**config.mk**
```make
export PLATFORM = asap7
export DESIGN_NAME = ma_mem_stage
export DESIGN_NICKNAME = d
export VERILOG_FILES = /design/src/rtl/ma_mem_stage.sv
export SDC_FILE = /design/constraint.sdc
export NUM_CORES = 1
export LEC_CHECK = 0
export ABC_AREA = 1
export ABC_CLOCK_PERIOD_IN_PS = 255
export BUFFER_PORTS_ARGS = -buffer_cell BUFx4_ASAP7_75t_R
export CORE_UTILIZATION = 55
export CORNER = BC
export CTS_CLUSTER_DIAMETER = 25
export DETAILED_ROUTE_END_ITERATION = 7
export GPL_TIMING_DRIVEN = 1
export PLACE_DENSITY = 0.83
export REMOVE_ABC_BUFFERS = 1
export SLEW_MARGIN = 20
export SYNTH_ARGS = -nofsm -noshare
export SYNTH_HDL_FRONTEND = slang
export SYNTH_SLANG_ARGS = --single-unit
```
**constraint.sdc**
```tcl
# times in ps, capacitances in fF
create_clock -name clk -period 255 [get_ports clk]
set_input_delay 51 -clock clk [delete_from_list [all_inputs] [get_ports clk]]
set_output_delay 51 -clock clk [all_outputs]
set_load 1 [all_outputs]
```
**src/rtl/ma_mem_stage.sv**
```systemverilog
// ma_mem_stage: memory-access stage, one outstanding single-beat data access.
// Optional misaligned-access trap enabled by defining MA_MISALIGN_TRAP_EN.
module ma_mem_stage #(
  parameter int DATA_W     = 32,
  parameter int ADDR_W     = 32,
  parameter int REG_ADDR_W = 5
) (
  input  logic                  clk,
  input  logic                  reset,
  input  logic                  halt,
  input  logic                  flush,
  input  logic                  is_mem_in,
  input  logic                  is_load_in,
  input  logic [1:0]            mem_size_in,
  input  logic                  mem_signed_in,
  input  logic [ADDR_W-1:0]     mem_addr_in,
  input  logic [DATA_W-1:0]     store_data_in,
  input  logic                  is_int_wb_in,
  input  logic [REG_ADDR_W-1:0] int_wb_address_in,
  input  logic [DATA_W-1:0]     int_wb_value_in,
  output logic                  dmem_req,
  output logic                  dmem_we,
  output logic [ADDR_W-1:0]     dmem_addr,
  output logic [DATA_W-1:0]     dmem_wdata,
  output logic [DATA_W/8-1:0]   dmem_be,
  input  logic [DATA_W-1:0]     dmem_rdata,
  input  logic                  dmem_ack,
  output logic                  stall_out,
  output logic                  is_mem_out,
  output logic                  is_int_wb_out,
  output logic [REG_ADDR_W-1:0] int_wb_address_out,
  output logic [DATA_W-1:0]     int_wb_value_out
`ifdef MA_MISALIGN_TRAP_EN
  ,
  output logic                  misalign_out
`endif
);

  localparam int BE_W   = DATA_W / 8;
  localparam int LANE_W = $clog2(BE_W);

  typedef enum logic [1:0] {IDLE, ACCESS, DONE} state_t;

  state_t state, state_n;

  logic accept, pass, bubble, retire;
  logic stash, drain, trap, clear;

  logic [ADDR_W-1:0]     eff_addr;
  logic [LANE_W-1:0]     lane;
  logic [DATA_W-1:0]     st_data;
  logic [BE_W-1:0]       st_be;

  logic                  l_load;
  logic                  l_signed;
  logic [1:0]            l_size;
  logic [LANE_W-1:0]     l_lane;
  logic [REG_ADDR_W-1:0] l_rd;
  logic [DATA_W-1:0]     buf_val;

  logic [DATA_W-1:0]     ld_shift;
  logic [DATA_W-1:0]     ld_mask;
  logic [DATA_W-1:0]     ld_val;
  logic                  ld_sign;

  assign stall_out = (state != IDLE);

  // Size-aligned address; sub-size bits are dropped.
  always_comb begin
    eff_addr = mem_addr_in;
    unique case (1'b1)
      mem_size_in == 2'b00: eff_addr = mem_addr_in;
      mem_size_in == 2'b01: eff_addr[0] = 1'b0;
      default:              eff_addr[1:0] = 2'b00;
    endcase
  end

  assign lane = eff_addr[LANE_W-1:0];

  always_comb begin
    st_data = '0;
    st_be   = '0;
    unique case (1'b1)
      mem_size_in == 2'b00: begin
        st_data = {BE_W{store_data_in[7:0]}};
        st_be   = BE_W'(1) << lane;
      end
      mem_size_in == 2'b01: begin
        st_data = {(BE_W/2){store_data_in[15:0]}};
        st_be   = BE_W'(3) << lane;
      end
      default: begin
        st_data = {(BE_W/4){store_data_in[31:0]}};
        st_be   = BE_W'(15) << lane;
      end
    endcase
  end

  assign ld_shift = dmem_rdata >> {l_lane, 3'b000};

  always_comb begin
    ld_mask = '0;
    ld_sign = 1'b0;
    unique case (l_size)
      2'b00: begin
        ld_mask = DATA_W'(8'hFF);
        ld_sign = ld_shift[7];
      end
      2'b01: begin
        ld_mask = DATA_W'(16'hFFFF);
        ld_sign = ld_shift[15];
      end
      default: begin
        ld_mask = DATA_W'(32'hFFFF_FFFF);
        ld_sign = ld_shift[31];
      end
    endcase
    ld_val = (ld_shift & ld_mask)
           | ({DATA_W{l_signed & ld_sign}} & ~ld_mask);
  end

`ifdef MA_MISALIGN_TRAP_EN
  logic misalign;
  assign misalign = (mem_size_in == 2'b01) ? mem_addr_in[0]
                  : (mem_size_in[1] && (|mem_addr_in[1:0]));
`endif

  always_comb begin
    state_n = state;
    accept  = 1'b0;
    pass    = 1'b0;
    bubble  = 1'b0;
    retire  = 1'b0;
    stash   = 1'b0;
    drain   = 1'b0;
    trap    = 1'b0;
    unique case (state)
      IDLE: begin
        if (!halt) begin
          if (flush) begin
            bubble = 1'b1;
          end else if (!is_mem_in) begin
            pass = 1'b1;
`ifdef MA_MISALIGN_TRAP_EN
          end else if (misalign) begin
            trap = 1'b1;
`endif
          end else begin
            accept  = 1'b1;
            state_n = ACCESS;
          end
        end
      end
      ACCESS: begin
        if (!dmem_ack) begin
          bubble = 1'b1;
        end else if (halt) begin
          stash   = 1'b1;
          state_n = DONE;
        end else begin
          retire  = 1'b1;
          state_n = IDLE;
        end
      end
      DONE: begin
        if (!halt) begin
          drain   = 1'b1;
          state_n = IDLE;
        end
      end
      default: state_n = IDLE;
    endcase
  end

  assign clear = bubble | accept | stash | trap;

  always_ff @(posedge clk or negedge reset) begin
    if (!reset) state <= IDLE;
    else        state <= state_n;
  end

  always_ff @(posedge clk or negedge reset) begin
    if (!reset) begin
      dmem_req   <= 1'b0;
      dmem_we    <= 1'b0;
      dmem_addr  <= '0;
      dmem_wdata <= '0;
      dmem_be    <= '0;
      l_load     <= 1'b0;
      l_signed   <= 1'b0;
      l_size     <= '0;
      l_lane     <= '0;
      l_rd       <= '0;
      buf_val    <= '0;
    end else if (accept) begin
      dmem_req   <= 1'b1;
      dmem_we    <= !is_load_in;
      dmem_addr  <= {eff_addr[ADDR_W-1:LANE_W], {LANE_W{1'b0}}};
      dmem_wdata <= is_load_in ? '0 : st_data;
      dmem_be    <= st_be;
      l_load     <= is_load_in;
      l_signed   <= mem_signed_in;
      l_size     <= mem_size_in;
      l_lane     <= lane;
      l_rd       <= int_wb_address_in;
    end else if (retire || stash) begin
      dmem_req   <= 1'b0;
      dmem_we    <= 1'b0;
      dmem_addr  <= '0;
      dmem_wdata <= '0;
      dmem_be    <= '0;
      if (stash) buf_val <= l_load ? ld_val : '0;
    end
  end

  always_ff @(posedge clk or negedge reset) begin
    if (!reset) begin
      is_mem_out         <= 1'b0;
      is_int_wb_out      <= 1'b0;
      int_wb_address_out <= '0;
      int_wb_value_out   <= '0;
    end else if (pass) begin
      is_mem_out         <= 1'b0;
      is_int_wb_out      <= is_int_wb_in;
      int_wb_address_out <= int_wb_address_in;
      int_wb_value_out   <= int_wb_value_in;
    end else if (retire || drain) begin
      is_mem_out         <= 1'b1;
      is_int_wb_out      <= l_load;
      int_wb_address_out <= l_load ? l_rd : '0;
      int_wb_value_out   <= drain ? buf_val
                          : (l_load ? ld_val : '0);
    end else if (clear) begin
      is_mem_out         <= 1'b0;
      is_int_wb_out      <= 1'b0;
      int_wb_address_out <= '0;
      int_wb_value_out   <= '0;
    end
  end

`ifdef MA_MISALIGN_TRAP_EN
  always_ff @(posedge clk or negedge reset) begin
    if (!reset)                       misalign_out <= 1'b0;
    else if (!halt || state != IDLE)  misalign_out <= trap;
  end
`endif

endmodule

```
== Word level (Yosys, flattened, before mapping) ==
Cells that the tools add are included.

* Flip-flop bits (word level): 154
* Output and inout port bits: 110

* Equal/unequal tests: 9
* Shift-type cells: 4
* Mux-type cells: 55
* Bitwise gates (word level): 8
* Reduce and logical (&&, ||, !) cells: 12

{| class="wikitable"
|+ Operators with widths
! operator !! number
|-
| $mux W32 || 9
|-
| $pmux W32 S2 || 2
|-
| $and A32 B32 Y32 || 2
|-
| $not A32 Y32 || 1
|-
| $or A32 B32 Y32 || 1
|-
| $shr A32 B5 Y32 || 1
|-
| $mux W1 || 28
|-
| $mux W5 || 4
|-
| $mux W2 || 6
|-
| $ne A2 B2 Y1 const B || 5
|-
| $mux W4 || 2
|-
| $pmux W4 S2 || 1
|-
| $eq A2 B1 Y1 const B || 3
|-
| $logic_not A2 Y1 || 3
|-
| $pmux W2 S3 || 1
|-
| $reduce_and A5 Y1 || 1
|-
| $pmux W1 S2 || 2
|-
| $reduce_bool A2 Y1 || 2
|-
| $shl A1 B2 Y4 const A || 1
|-
| $shl A2 B2 Y4 const A || 1
|-
| $shl A4 B2 Y4 const A || 1
|-
| $reduce_and A3 Y1 || 1
|-
| $reduce_bool A3 Y1 || 1
|-
| $eq A2 B2 Y1 const B || 1
|-
| other kinds (6) || 8
|}

== Depth between registers and ports, before layout ==
Gate-level depths: netlist of the first run.

* Depth in word-level cells: 9
* Mapped depth: 10
* Depth with buffers taken out: 9

== Worst setup path before layout of the first run ==
No wires, ideal clock.

* Path kind: reg2reg
* Start: register state[1]
* End: register is_int_wb_out
* Setup time: 14.7 ps
* Arrival: 207.2 ps
* Required time: 240.3 ps
* Setup slack: 33.2 ps
* Stages on the path, launching flop included: 11
* Buffers on the path: 2
* Period minus slack after synthesis: 221.8 ps
* Path through: DFFASRHQNx1 -> INVx2 -> NOR2x1 -> AND3x1 -> BUFx3 -> NOR2x2 -> AND3x2 -> AND2x4 -> BUFx6f -> NAND2x1 -> OA21x2

* Word-level cells in the longest chain between the ends: 5
* Elaborated cells between the ends (all ways): 15
* Classes of those cells: 2 x eq/ne; 8 x mux; 2 x bitwise; 3 x reduce/logical

{| class="wikitable"
|+ Ends and longest elaborated chain
! item !! line !! text
|-
| from (decl) || 44 || <nowiki>state_t state, state_n;</nowiki>
|-
| from (signal assigned) || 179 || <nowiki>else state <= state_n;</nowiki>
|-
| $eq A2 B1 Y1 (tied with other cells) || 137 || <nowiki>unique case (state)</nowiki>
|-
| $pmux W1 S2 / $mux W1 (equally long branches) || 137 ||
|-
| $or A1 B1 Y1 / $logic_or A1 B1 Y1 (equally long branches) || 175, 227 ||
|-
| $or A1 B1 Y1 / $mux W1 (equally long branches) || 175, 227 ||
|-
| $reduce_bool A3 Y1 (no source line) / $mux W1 (equally long branches) || - ||
|-
| to (signal assigned) || 224 || <nowiki>is_int_wb_out <= is_int_wb_in;</nowiki>
|-
| to (signal assigned) || 229 || <nowiki>is_int_wb_out <= l_load;</nowiki>
|-
| to (decl) || 30 || <nowiki>output logic is_int_wb_out,</nowiki>
|}

Parallel ways exist; a longest one is shown, timed or not.
A chain may end at the register's enable or synchronous reset.

== Final worst setup path of the first run ==
* Start: register l_lane[0]
* End: register int_wb_value_out[23]

* Word-level cells in the longest chain between the ends: 9
* Elaborated cells between the ends (all ways): 10
* Classes of those cells: 1 x shift; 5 x mux; 4 x bitwise

{| class="wikitable"
|+ Ends and longest elaborated chain
! item !! line !! text
|-
| from (decl) || 57 || <nowiki>logic [LANE_W-1:0] l_lane;</nowiki>
|-
| from (signal assigned) || 204 || <nowiki>l_lane <= lane;</nowiki>
|-
| $shr A32 B5 Y32 (*) || 99 || <nowiki>assign ld_shift = dmem_rdata >> {l_lane, 3'b000};</nowiki>
|-
| $pmux W1 S2 || 104 || <nowiki>unique case (l_size)</nowiki>
|-
| $and A1 B1 Y1 || 119 || <nowiki>| ({DATA_W{l_signed & ld_sign}} & ~ld_mask);</nowiki>
|-
| $and A32 B32 Y32 || 119 ||
|-
| $or A32 B32 Y32 (*) || 119 ||
|-
| $mux W32 (*) || 232 || <nowiki>: (l_load ? ld_val : '0);</nowiki>
|-
| $mux W32 (*) || 231 || <nowiki>int_wb_value_out <= drain ? buf_val</nowiki>
|-
| $mux W32 (*) || 227 || <nowiki>end else if (retire || drain) begin</nowiki>
|-
| $mux W32 (*) || 222 || <nowiki>end else if (pass) begin</nowiki>
|-
| to (signal assigned) || 226 || <nowiki>int_wb_value_out <= int_wb_value_in;</nowiki>
|-
| to (signal assigned) || 231 ||
|-
| to (decl) || 32 || <nowiki>output logic [DATA_W-1:0] int_wb_value_out</nowiki>
|}

Mark *: on every way between the ends. The rest lies on a longest branch, timed or not.

==> results of run 1 <==
[flip-flops by register name, indices dropped and copies added (netlist names), 2 cells and up]
name and cells:
l_rd 5, dmem_addr 30, l_lane 2, buf_val 32, state 2, int_wb_value_out 32
int_wb_address_out 5, dmem_be 4, dmem_wdata 32, l_size 2
[power by group through the flow]
stage	clock [mW]	combinational [mW]	sequential [mW]
CTS	0.849	2.12	1.45
finish	0.848	2.12	1.45
detailed placement	0	2.11	1.47
global route	0.878	2.21	1.47
global placement	0	2.09	1.47
floorplan	0	1.41	1.46
[cells in the mapped netlist, drive strengths merged]
library cell,count
OA21,19
AND3,44
OR2,3
OAI21,29
OA211,1
AND2,71
AOI22,5
OR4,1
AO22,24
TIELO,1
AO32,66
AOI211,1
NAND2,74
NOR2,40
INV,174
BUF,71
NAND3,32
TIEHI,1
AO221,9
DFFASRHQN,152
AOI21,66
AO21,74
[critical path, stage by stage, from the launching register on]
cell         delay, ps
DFFASRHQNx1         46
BUFx6f              26
NAND2x1             24
AOI21x1             14
OAI21x1             13
NAND2x1              8
OAI21x1             11
BUFx3               30
OAI21x1             17
NAND3x1             14
AOI21x1              9
[layout by cell type, fill, tap and decap left out]
cell,n
CKINVDCx5p33,2
DFFASRHQNx1,152
OR4x1,1
OAI21x1,29
BUFx6f,10
INVx1,168
INVx3,2
NAND2x2,2
AND2x4,1
BUFx10,16
TIEHIx1,152
NOR2x2,2
AO22x1,24
AND3x1,43
NOR2x1,38
AND3x2,1
BUFx12,1
AO32x1,66
INVx5,5
OA21x2,19
AOI22x1,5
AOI21x1,66
AND2x2,70
INVx4,3
BUFx3,27
NAND2x1,72
AO221x1,9
AO21x1,74
OR2x2,3
AOI211x1,1
INVx2,5
BUFx4,252
CKINVDCx6p67,2
OA211x2,1
TIELOx1,2
NAND3x1,32
BUFx2,1
[metal layers]
| layer | share of wire, % | vias to the layer above |
|---|---|---|
| M7 | 0 | - |
| M6 | 0 | 0 |
| M5 | 3.7 | 2 |
| M4 | 18 | 146 |
| M3 | 46 | 882 |
| M2 | 32 | 5445 |
| M1 | - | 3814 |
[per-stage QoR]
stage          hold slack [ps]  power, mW  util, %  setup WS, ps
2_1_floorplan             34.1       2.86        -          -162
3_3_place_gp              38.5       3.56     70.7          28.0
3_5_place_dp              38.3       3.59     70.7          23.5
4_1_cts                 0.0665       4.43     73.2          23.8
5_1_grt                   1.94       4.56     73.2          15.7
6_report                  5.50       4.42     73.2          22.7
[area by class of cell]
cell class                 instances  area, sq um  area share, %
sequential                       152         57.6           34.1
tie                              154         6.74           3.98
multi-input combinational        559         58.5           34.6
inverter                         174         7.73           4.57
clock inverter                    13         2.17           1.28
clock buffer                      18         3.60           2.13
timing repair buffer             289         29.5           17.4
tap                              112         3.27           1.93
[logic make-up after synthesis]
| kind of cell | count (synthesis) | share of synthesized area [%] |
|---|---|---|
| compound gates | 294 | 25.2 |
| buf+inv | 245 | 10.2 |
| flops | 152 | 44.5 |
| other cells | 2 | 0.0676 |
| simple gates | 265 | 20.0 |
[path summary, 6_finish.rpt]
kind | from | to | slack [ps]
worst max-delay path | l_lane[0]$_DFFE_PN0P_ | int_wb_value_out[23]$_DFFE_PN0P_ | 23
worst min-delay path | int_wb_value_in[7] | int_wb_value_out[7]$_DFFE_PN0P_ | 6
worst max register to register | l_lane[0]$_DFFE_PN0P_ | int_wb_value_out[23]$_DFFE_PN0P_ | 23
worst min register to register | int_wb_value_out[7]$_DFFE_PN0P_ | int_wb_value_out[7]$_DFFE_PN0P_ | 39
max in group asynchronous | reset | dmem_wdata[8]$_DFFE_PN0P_ | 169
min in group asynchronous | reset | buf_val[30]$_DFFE_PN0P_ | 10
==> impl_metrics.py, run 1 <==
metrics = {
    "timing": {
        "maxSlewViolCount": 0,
        "max_freq_ghz": 4.31,
        "worst-slew-pin-transition_ps": 130,
        "finalCritPeriodShare_pct": 91.1,
        "setup_tns_ps": 0,
        "report.final.hold_viol_count": 0,
        "layout_min_cycle_time_ps": 232,
        "rsz0062_at_grt": "no",
        "clock_skew_ps": 4.35,
        "setup_viol": 0,
        "timing.slew.headroom_pct": 59.4,
    },
    "floorplanning": {
        "dieArea_sq_um": 301,
        "die_x_um": 17.3,
        "io_pins": 254,
        "die_height_um": 17.3,
        "row_count": 56,
        "start_util_pct": 56.0,
        "core-area_sq_um": 231,
    },
    "cts": {
        "post_cts.repair.setup_buffers": 0,
        "clock_latency_ps": 63,
        "clkSinkCount": 152,
        "tritoncts": "built",
        "post_cts_resized": 0,
        "h-tree-depth": 4,
        "cts.clk_slew.worst_paths_ps": 14,
        "ctsHoldBuffers": 0,
        "cts_root_buffer": "BUFx4",
        "cts_made_buffers": 17,
        "clock_path_buffers": 2,
    },
    "pwr": {
        "seq_power_share_pct": 32.9,
        "ir_worst_vdd_uv": 9030,
        "switching_share_pct": 37.6,
        "powerDensity_nw_per_um2": 26100,
        "combPwrFrac_pct": 47.9,
        "leakage_nw": 86.9,
        "p_int_mw": 2.76,
        "net-switching-power_mw": 1.66,
        "power_frac_clock_pct": 19.2,
    },
    "setup_path": {
        "cp_max_fo": 40,
        "endpoint_kind": "register",
        "r2r_cells": 10,
        "required_ps": 311,
        "arrival_ps": 288,
        "crit_type": "register to register",
        "start_kind": "register",
    },
    "min_path": {
        "hold_class": "input pin to register",
        "hold_depth": 3,
    },
    "synthesis": {
        "synth_area_sq_um": 129,
        "avgSynthCellArea_sq_um": 0.135,
        "ys_ff_latch": 152,
        "yosys.area.top_type": "DFFASRHQNx1",
        "seq_area_frac_synth_pct": 44.5,
        "synth_top_area_share_pct": 44.5,
        "synth_cells": 958,
        "yosys_warnings": 1,
        "synth.area.top_cells": "DFFASRHQNx1, AO32x1, AOI21x1, INVx1, AO21x1",
        "synthDistinctLibCells": 31,
    },
    "global_route": {
        "top_usage_layer": "M2",
        "grt_max_degree": 69,
        "grt_pass1_wl_um": 4940,
        "track_usage_pct": 12.8,
        "use_m3_pct": 23.9,
        "use_m2_pct": 28.0,
        "grt_pass1_vias": 9750,
        "grt_remaining_overflow": 0,
        "m4_usage_pct": 8.04,
    },
    "route": {
        "wirelength_um": 3170,
        "drc": 0,
        "firstDrtPassIters": 4,
        "wl_per_cell_um": 2.15,
        "wl_m4_um": 557,
        "dr_wl_m3_um": 1470,
        "final_antenna_net_count": 0,
        "m2Wirelength_um": 1020,
        "drt-initial-drc-count": 332,
        "via_per_inst": 6.99,
        "vias": 10300,
    },
    "placed_design": {
        "placed_cell_area_sq_um": 163,
        "gp_congestion": 0.580,
        "io_buffers": 251,
        "dp_cells": 1439,
        "dpl.hpwl_um": 2330,
    },
    "flow_run": {
        "drv_cap": 0,
    },
    "finish": {
        "fillers": 1218,
        "diodes": 0,
        "final_nets": 1491,
        "drive_above_1_share_pct": 31.3,
        "postLayoutCellArea_sq_um": 169,
        "area_growth_pct": 30.6,
        "instances_no_fill": 1471,
    },
    "outcome": {
        "status": "finished, final reports clean",
    },
}
No activity file was read; power rests on OpenSTA's default activity.
==> inputs of run 2 (changes only) <==
- ABC_CLOCK_PERIOD_IN_PS: 255 -> 280
- CORE_MARGIN: not set -> 0.5
- SKIP_LAST_GASP: not set -> 1
- clock period: 255 -> 280 ps (I/O delays scaled with it)
==> run 2 against run 1 <==
Compared with the run above:
- register-to-register slack gained 3 ps
- hold slack lost 1.4 ps
- die area shrank 11%
- critical path type unchanged
- largest power group unchanged
- count of clock-buffer cells in the layout is the same
- critical path depth is the same
- total power shrank 8.9%
- routed wire length shrank 5.1%
- via count shrank 0.26%
- first-iteration DRC count shrank 18%
- maximum frequency shrank 8.5%
- global-route usage grew 1.1 points
- setup slack gained 3.4 ps
==> impl_metrics.py, run 2 (synthesis results as in run 1) <==
metrics = {
    "timing": {
        "timing.slew.headroom_pct": 57.4,
        "max_freq_ghz": 3.94,
        "maxSlewViolCount": 0,
        "worst-slew-pin-transition_ps": 136,
        "clock_skew_ps": 5.86,
        "report.final.hold_viol_count": 0,
        "finalCritPeriodShare_pct": 90.7,
        "setup_viol": 0,
        "layout_min_cycle_time_ps": 254,
        "rsz0062_at_grt": "no",
    },
    "cts": {
        "tritoncts": "built",
        "clock_latency_ps": 64,
        "cts.clk_slew.worst_paths_ps": 14,
        "h-tree-depth": 4,
        "clkSinkCount": 152,
        "ctsHoldBuffers": 0,
        "post_cts_resized": 0,
        "clock_path_buffers": 2,
        "post_cts.repair.setup_buffers": 0,
        "cts_root_buffer": "BUFx4",
        "cts_made_buffers": 17,
    },
    "global_route": {
        "grt_max_degree": 69,
        "grt_remaining_overflow": 0,
        "track_usage_pct": 13.9,
        "grt_pass1_vias": 9608,
        "grt_pass1_wl_um": 4750,
    },
    "finish": {
        "fillers": 1141,
        "diodes": 0,
        "area_growth_pct": 30.8,
        "multiInputGateArea_sq_um": 58.5,
        "seq_area_sq_um": 57.6,
        "utilization_pct": 73.3,
        "final_cell_mix": "BUFx4, INVx1, DFFASRHQNx1, TIEHIx1, AO21x1",
        "drive_above_1_share_pct": 30.9,
        "reg_top3": "buf_val x32, dmem_wdata x32, int_wb_value_out x32",
        "postLayoutCellArea_sq_um": 169,
        "instances_no_fill": 1463,
        "layout_commonest_cell": "BUFx4",
        "final_nets": 1482,
    },
    "floorplanning": {
        "core-area_sq_um": 231,
        "die_x_um": 16.3,
        "dieArea_sq_um": 267,
        "row_count": 56,
        "start_util_pct": 56.0,
        "die_height_um": 16.3,
        "io_pins": 254,
    },
    "setup_path": {
        "crit_buf_inv": 2,
        "cp_slowest_cell": "DFFASRHQNx1",
        "crit_type": "register to register",
        "r2r_setup_slack_ps": 26,
        "timing.rr.end": "buf_val[27]$_DFFE_PN0P_",
        "endpoint_kind": "register",
        "startpoint": "l_lane[0]$_DFFE_PN0P_",
        "start_kind": "register",
        "crit_chain": "INVx1 > NAND2x1 > AOI21x1 > OAI21x1 > NAND2x1 > OAI21x1 > BUFx3 > OAI21x1 > NAND2x1 > AOI21x1",
        "arrival_ps": 300,
        "cp_max_fo": 24,
        "path_depth": 10,
        "r2r_cells": 10,
        "reg2reg_from": "l_lane[0]$_DFFE_PN0P_",
        "required_ps": 326,
        "max_stage_delay_ps": 60,
        "cp_top_family": "compound AO/OA/AOI/OAI gates",
        "crit_end": "buf_val[27]$_DFFE_PN0P_",
    },
    "route": {
        "wl_m4_um": 494,
        "wirelength_um": 3010,
        "final_antenna_net_count": 0,
        "drc": 0,
        "dr_wl_m3_um": 1480,
        "wl_per_cell_um": 2.06,
        "vias": 10300,
        "via_per_inst": 7.01,
        "drt-initial-drc-count": 271,
        "m2Wirelength_um": 947,
        "firstDrtPassIters": 4,
    },
    "pwr": {
        "powerDensity_nw_per_um2": 23800,
        "ir_worst_vdd_uv": 8350,
        "leakage_nw": 86.1,
    },
    "placed_design": {
        "dpl.hpwl_um": 2150,
        "io_buffers": 251,
        "gp_congestion": 0.576,
        "dp_cells": 1431,
        "placed_cell_area_sq_um": 162,
    },
    "flow_run": {
        "drv_cap": 0,
    },
    "outcome": {
        "status": "finished, final reports clean",
    },
    "min_path": {
        "hold_class": "input pin to asynchronous set/reset pin",
    },
}
run 2: worst min-delay path by stage:
| stage | startpoint | end | slack (ps) | depth (start not counted) |
|---|---|---|---|---|
| floorplan | int_wb_value_out[7]$_DFFE_PN0P_ | int_wb_value_out[7]$_DFFE_PN0P_ | 37 | 1 |
| global placement | int_wb_value_out[7]$_DFFE_PN0P_ | int_wb_value_out[7]$_DFFE_PN0P_ | 39 | 1 |
| detailed placement | int_wb_value_out[7]$_DFFE_PN0P_ | int_wb_value_out[7]$_DFFE_PN0P_ | 39 | 1 |
| CTS | mem_addr_in[9] | dmem_addr[9]$_DFFE_PN0P_ | 10 | 2 |
| global route | int_wb_value_in[7] | int_wb_value_out[7]$_DFFE_PN0P_ | 6 | 3 |
| finish | reset | int_wb_value_out[26]$_DFFE_PN0P_ | 4 | 1 |
run 2: per-layer routing:
| metal | share of wire (%) | vias to the layer above | GRT usage [%] |
|---|---|---|---|
| M2 | 31 | 5510 | 31.3 |
| M4 | 16 | 118 | 7.45 |
| M3 | 49 | 833 | 27.2 |
| M1 | - | 3797 | - |
| M6 | 0.033 | 0 | 0 |
| M7 | 0 | - | 0 |
| M5 | 3.0 | 4 | 2.86 |
run 2: final cells by class:
type	count	share of cell area, %
inverter	174	4.56
sequential	152	34.0
tie	154	3.98
tap	112	1.93
timing repair buffer	280	16.9
clock inverter	14	2.08
clock buffer	18	2.03
multi-input combinational	559	34.5
run 2: through the flow:
stage	power [mW]	hold WS, ps	setup WS (ps)	TNS, ps
finish	4.03	4.11	26.2	0
global route	4.15	6.10	19.5	0
CTS	4.03	9.76	34.7	0
detailed placement	3.24	39.2	33.2	0
global placement	3.21	39.0	36.5	0
floorplan	2.61	36.9	-137	-14680
run 2: power breakdown:
group / leakage (nW) / total (mW) / switching, mW / internal [mW]
logic: 64.4 / 1.91 / 0.978 / 0.931
registers: 17.0 / 1.32 / 0.152 / 1.17
clock network: 4.68 / 0.796 / 0.404 / 0.392
total: 86.1 / 4.03 / 1.53 / 2.49
==> inputs of run 3 (changes only) <==
==> constraint.sdc (replaced) <==
# times in ps, capacitances in fF
create_clock -name clk -period 280 [get_ports clk]
set_input_delay 28 -clock clk [delete_from_list [all_inputs] [get_ports clk]]
set_output_delay 28 -clock clk [all_outputs]
set_load 1 [all_outputs]
==> run 3 against run 2 <==
Compared with the run above:
- cell count increased by 9.7%
- count of clock-buffer cells in the layout stayed put
- first-iteration DRC count grew 5.5%
- core utilization rose by 4.3 points
- die area unchanged
- maximum frequency is 2.8% higher
- flip-flop and latch count is the same
- clock power about the same
- routed wire length increased by 12%
- cell area is 5.8% higher
- largest cell class unchanged
- largest power group unchanged
==> impl_metrics.py, run 3 (synthesis results as in run 1) <==
metrics = {
    "finish": {
        "final_nets": 1624,
        "seq_area_sq_um": 57.6,
        "fillers": 1053,
        "final_cell_mix": "BUFx4, INVx1, DFFASRHQNx1, TIEHIx1, BUFx2",
        "postLayoutCellArea_sq_um": 179,
        "layout_commonest_cell": "BUFx4",
        "multiInputGateArea_sq_um": 58.5,
        "instances_no_fill": 1605,
        "diodes": 0,
        "utilization_pct": 77.6,
        "drive_above_1_share_pct": 37.4,
        "reg_top3": "buf_val x32, dmem_wdata x32, int_wb_value_out x32",
        "area_growth_pct": 38.5,
    },
    "cts": {
        "clock_latency_ps": 63,
        "cts.clk_slew.worst_paths_ps": 15,
        "h-tree-depth": 4,
        "clock_path_buffers": 2,
        "tritoncts": "built",
        "clkSinkCount": 152,
        "post_cts.repair.setup_buffers": 0,
        "post_cts_resized": 0,
        "cts_made_buffers": 17,
        "cts_root_buffer": "BUFx4",
    },
    "timing": {
        "setup_viol": 0,
        "layout_min_cycle_time_ps": 247,
        "report.final.hold_viol_count": 0,
        "fin_ws_ps": 33.1,
        "worst-slew-pin-transition_ps": 159,
        "timing.slew.headroom_pct": 50.4,
        "setup_tns_ps": 0,
        "max_freq_ghz": 4.05,
        "finalCritPeriodShare_pct": 88.2,
        "clock_skew_ps": 3.60,
        "maxSlewViolCount": 0,
        "rsz0062_at_grt": "no",
    },
    "setup_path": {
        "crit_type": "register to register",
        "cp_max_fo": 24,
        "required_ps": 326,
        "max_stage_delay_ps": 61,
        "reg2reg_from": "l_lane[1]$_DFFE_PN0P_",
        "start_kind": "register",
        "arrival_ps": 293,
        "endpoint_kind": "register",
        "crit_chain": "INVx4 > NOR2x1 > NAND3x1 > NAND2x1 > OAI21x1 > BUFx3 > OAI21x1 > NAND2x1 > AOI21x1",
        "cp_slowest_cell": "DFFASRHQNx1",
        "startpoint": "l_lane[1]$_DFFE_PN0P_",
    },
    "placed_design": {
        "io_buffers": 251,
        "dpl.hpwl_um": 2130,
        "post-place-ws_ps": 42.0,
        "placed_cell_area_sq_um": 162,
        "gp_congestion": 0.583,
        "dp_cells": 1427,
    },
    "min_path": {
        "min_from": "store_data_in[24]",
        "hold_class": "input pin to register",
    },
    "floorplanning": {
        "die_height_um": 16.3,
        "io_pins": 254,
        "start_util_pct": 56.0,
        "die_x_um": 16.3,
        "core-area_sq_um": 231,
        "row_count": 56,
        "dieArea_sq_um": 267,
    },
    "flow_run": {
        "drv_cap": 0,
    },
    "route": {
        "wl_per_cell_um": 2.10,
        "drt-initial-drc-count": 286,
        "wirelength_um": 3370,
        "dr_wl_m3_um": 1710,
        "via_per_inst": 6.93,
        "wl_m4_um": 587,
        "final_antenna_net_count": 0,
        "firstDrtPassIters": 4,
        "vias": 11100,
        "drc": 0,
        "m2Wirelength_um": 976,
    },
    "pwr": {
        "leakage_nw": 92.0,
        "powerDensity_nw_per_um2": 22800,
        "ir_worst_vdd_uv": 7490,
    },
    "global_route": {
        "grt_pass1_vias": 10500,
        "grt_max_degree": 69,
        "grt_remaining_overflow": 0,
        "track_usage_pct": 15.4,
        "grt_pass1_wl_um": 5220,
    },
    "outcome": {
        "status": "finished, final reports clean",
    },
}
[run 3: cell count changes in the layout (fill, tap and decap cells not counted)]
cell       change
CKINVDCx8      -2
BUFx12         +1
BUFx6f         -1
INVx3          +3
BUFx3          -3
INVx5          -1
BUFx2        +145
[run 3: critical path: cells and delay by family, from the launching register on]
kind                   cells  cell delay [ps]
DFF                        1               61
and+or+nand+nor            4               58
buffers and inverters      2               57
AOI/OAI and AO/OA          3               43
[run 3: what timing repair did]
| action | in CTS | in global routing |
|---|---|---|
| setup endpoints to repair | 0 | 0 |
| hold buffers | 142 | 4 |
| hold endpoints to repair | 145 | 8 |
[run 3: power breakdown]
part,leakage (nW),internal (mW),total [mW],switching [mW]
registers,17.0,1.17,1.33,0.156
clock network,4.66,0.404,0.795,0.391
logic,70.2,0.962,1.96,1.00
total,92.0,2.54,4.09,1.55
[run 3: worst paths after layout]
kind                            cells past startpoint  slack, ps                               to
worst max-delay path                                9         33          buf_val[13]$_DFFE_PN0P_
worst min-delay path                                3          3       dmem_wdata[24]$_DFFE_PN0P_
worst max register to register                      9         33          buf_val[13]$_DFFE_PN0P_
worst min register to register                      1         39  int_wb_value_out[7]$_DFFE_PN0P_
max in group asynchronous                           4        205        dmem_addr[14]$_DFFE_PN0P_
min in group asynchronous                           4          5          buf_val[30]$_DFFE_PN0P_
[run 3: metrics by stage]
step                hold slack, ps  total power [mW]
floorplan                     11.1              2.61
global placement              38.1              3.21
detailed placement            38.9              3.24
CTS                          0.672              4.07
global route                0.0592              4.21
finish                        2.75              4.09
[run 3: metal layers]
metal / track usage [%] / vias up
M1: - / 4081
M2: 33.2 / 5840
M3: 32.2 / 1072
M4: 7.21 / 128
M5: 3.04 / 2
M6: 0 / 0
M7: 0 / -
[run 3: area by class of cell]
class	instances	area share, %
Tie cell	154	3.76
Multi-Input combinational cell	559	32.6
Clock inverter	14	1.68
Inverter	174	4.31
Clock buffer	18	2.01
Sequential cell	152	32.1
Timing Repair Buffer	422	21.6
Tap cell	112	1.82
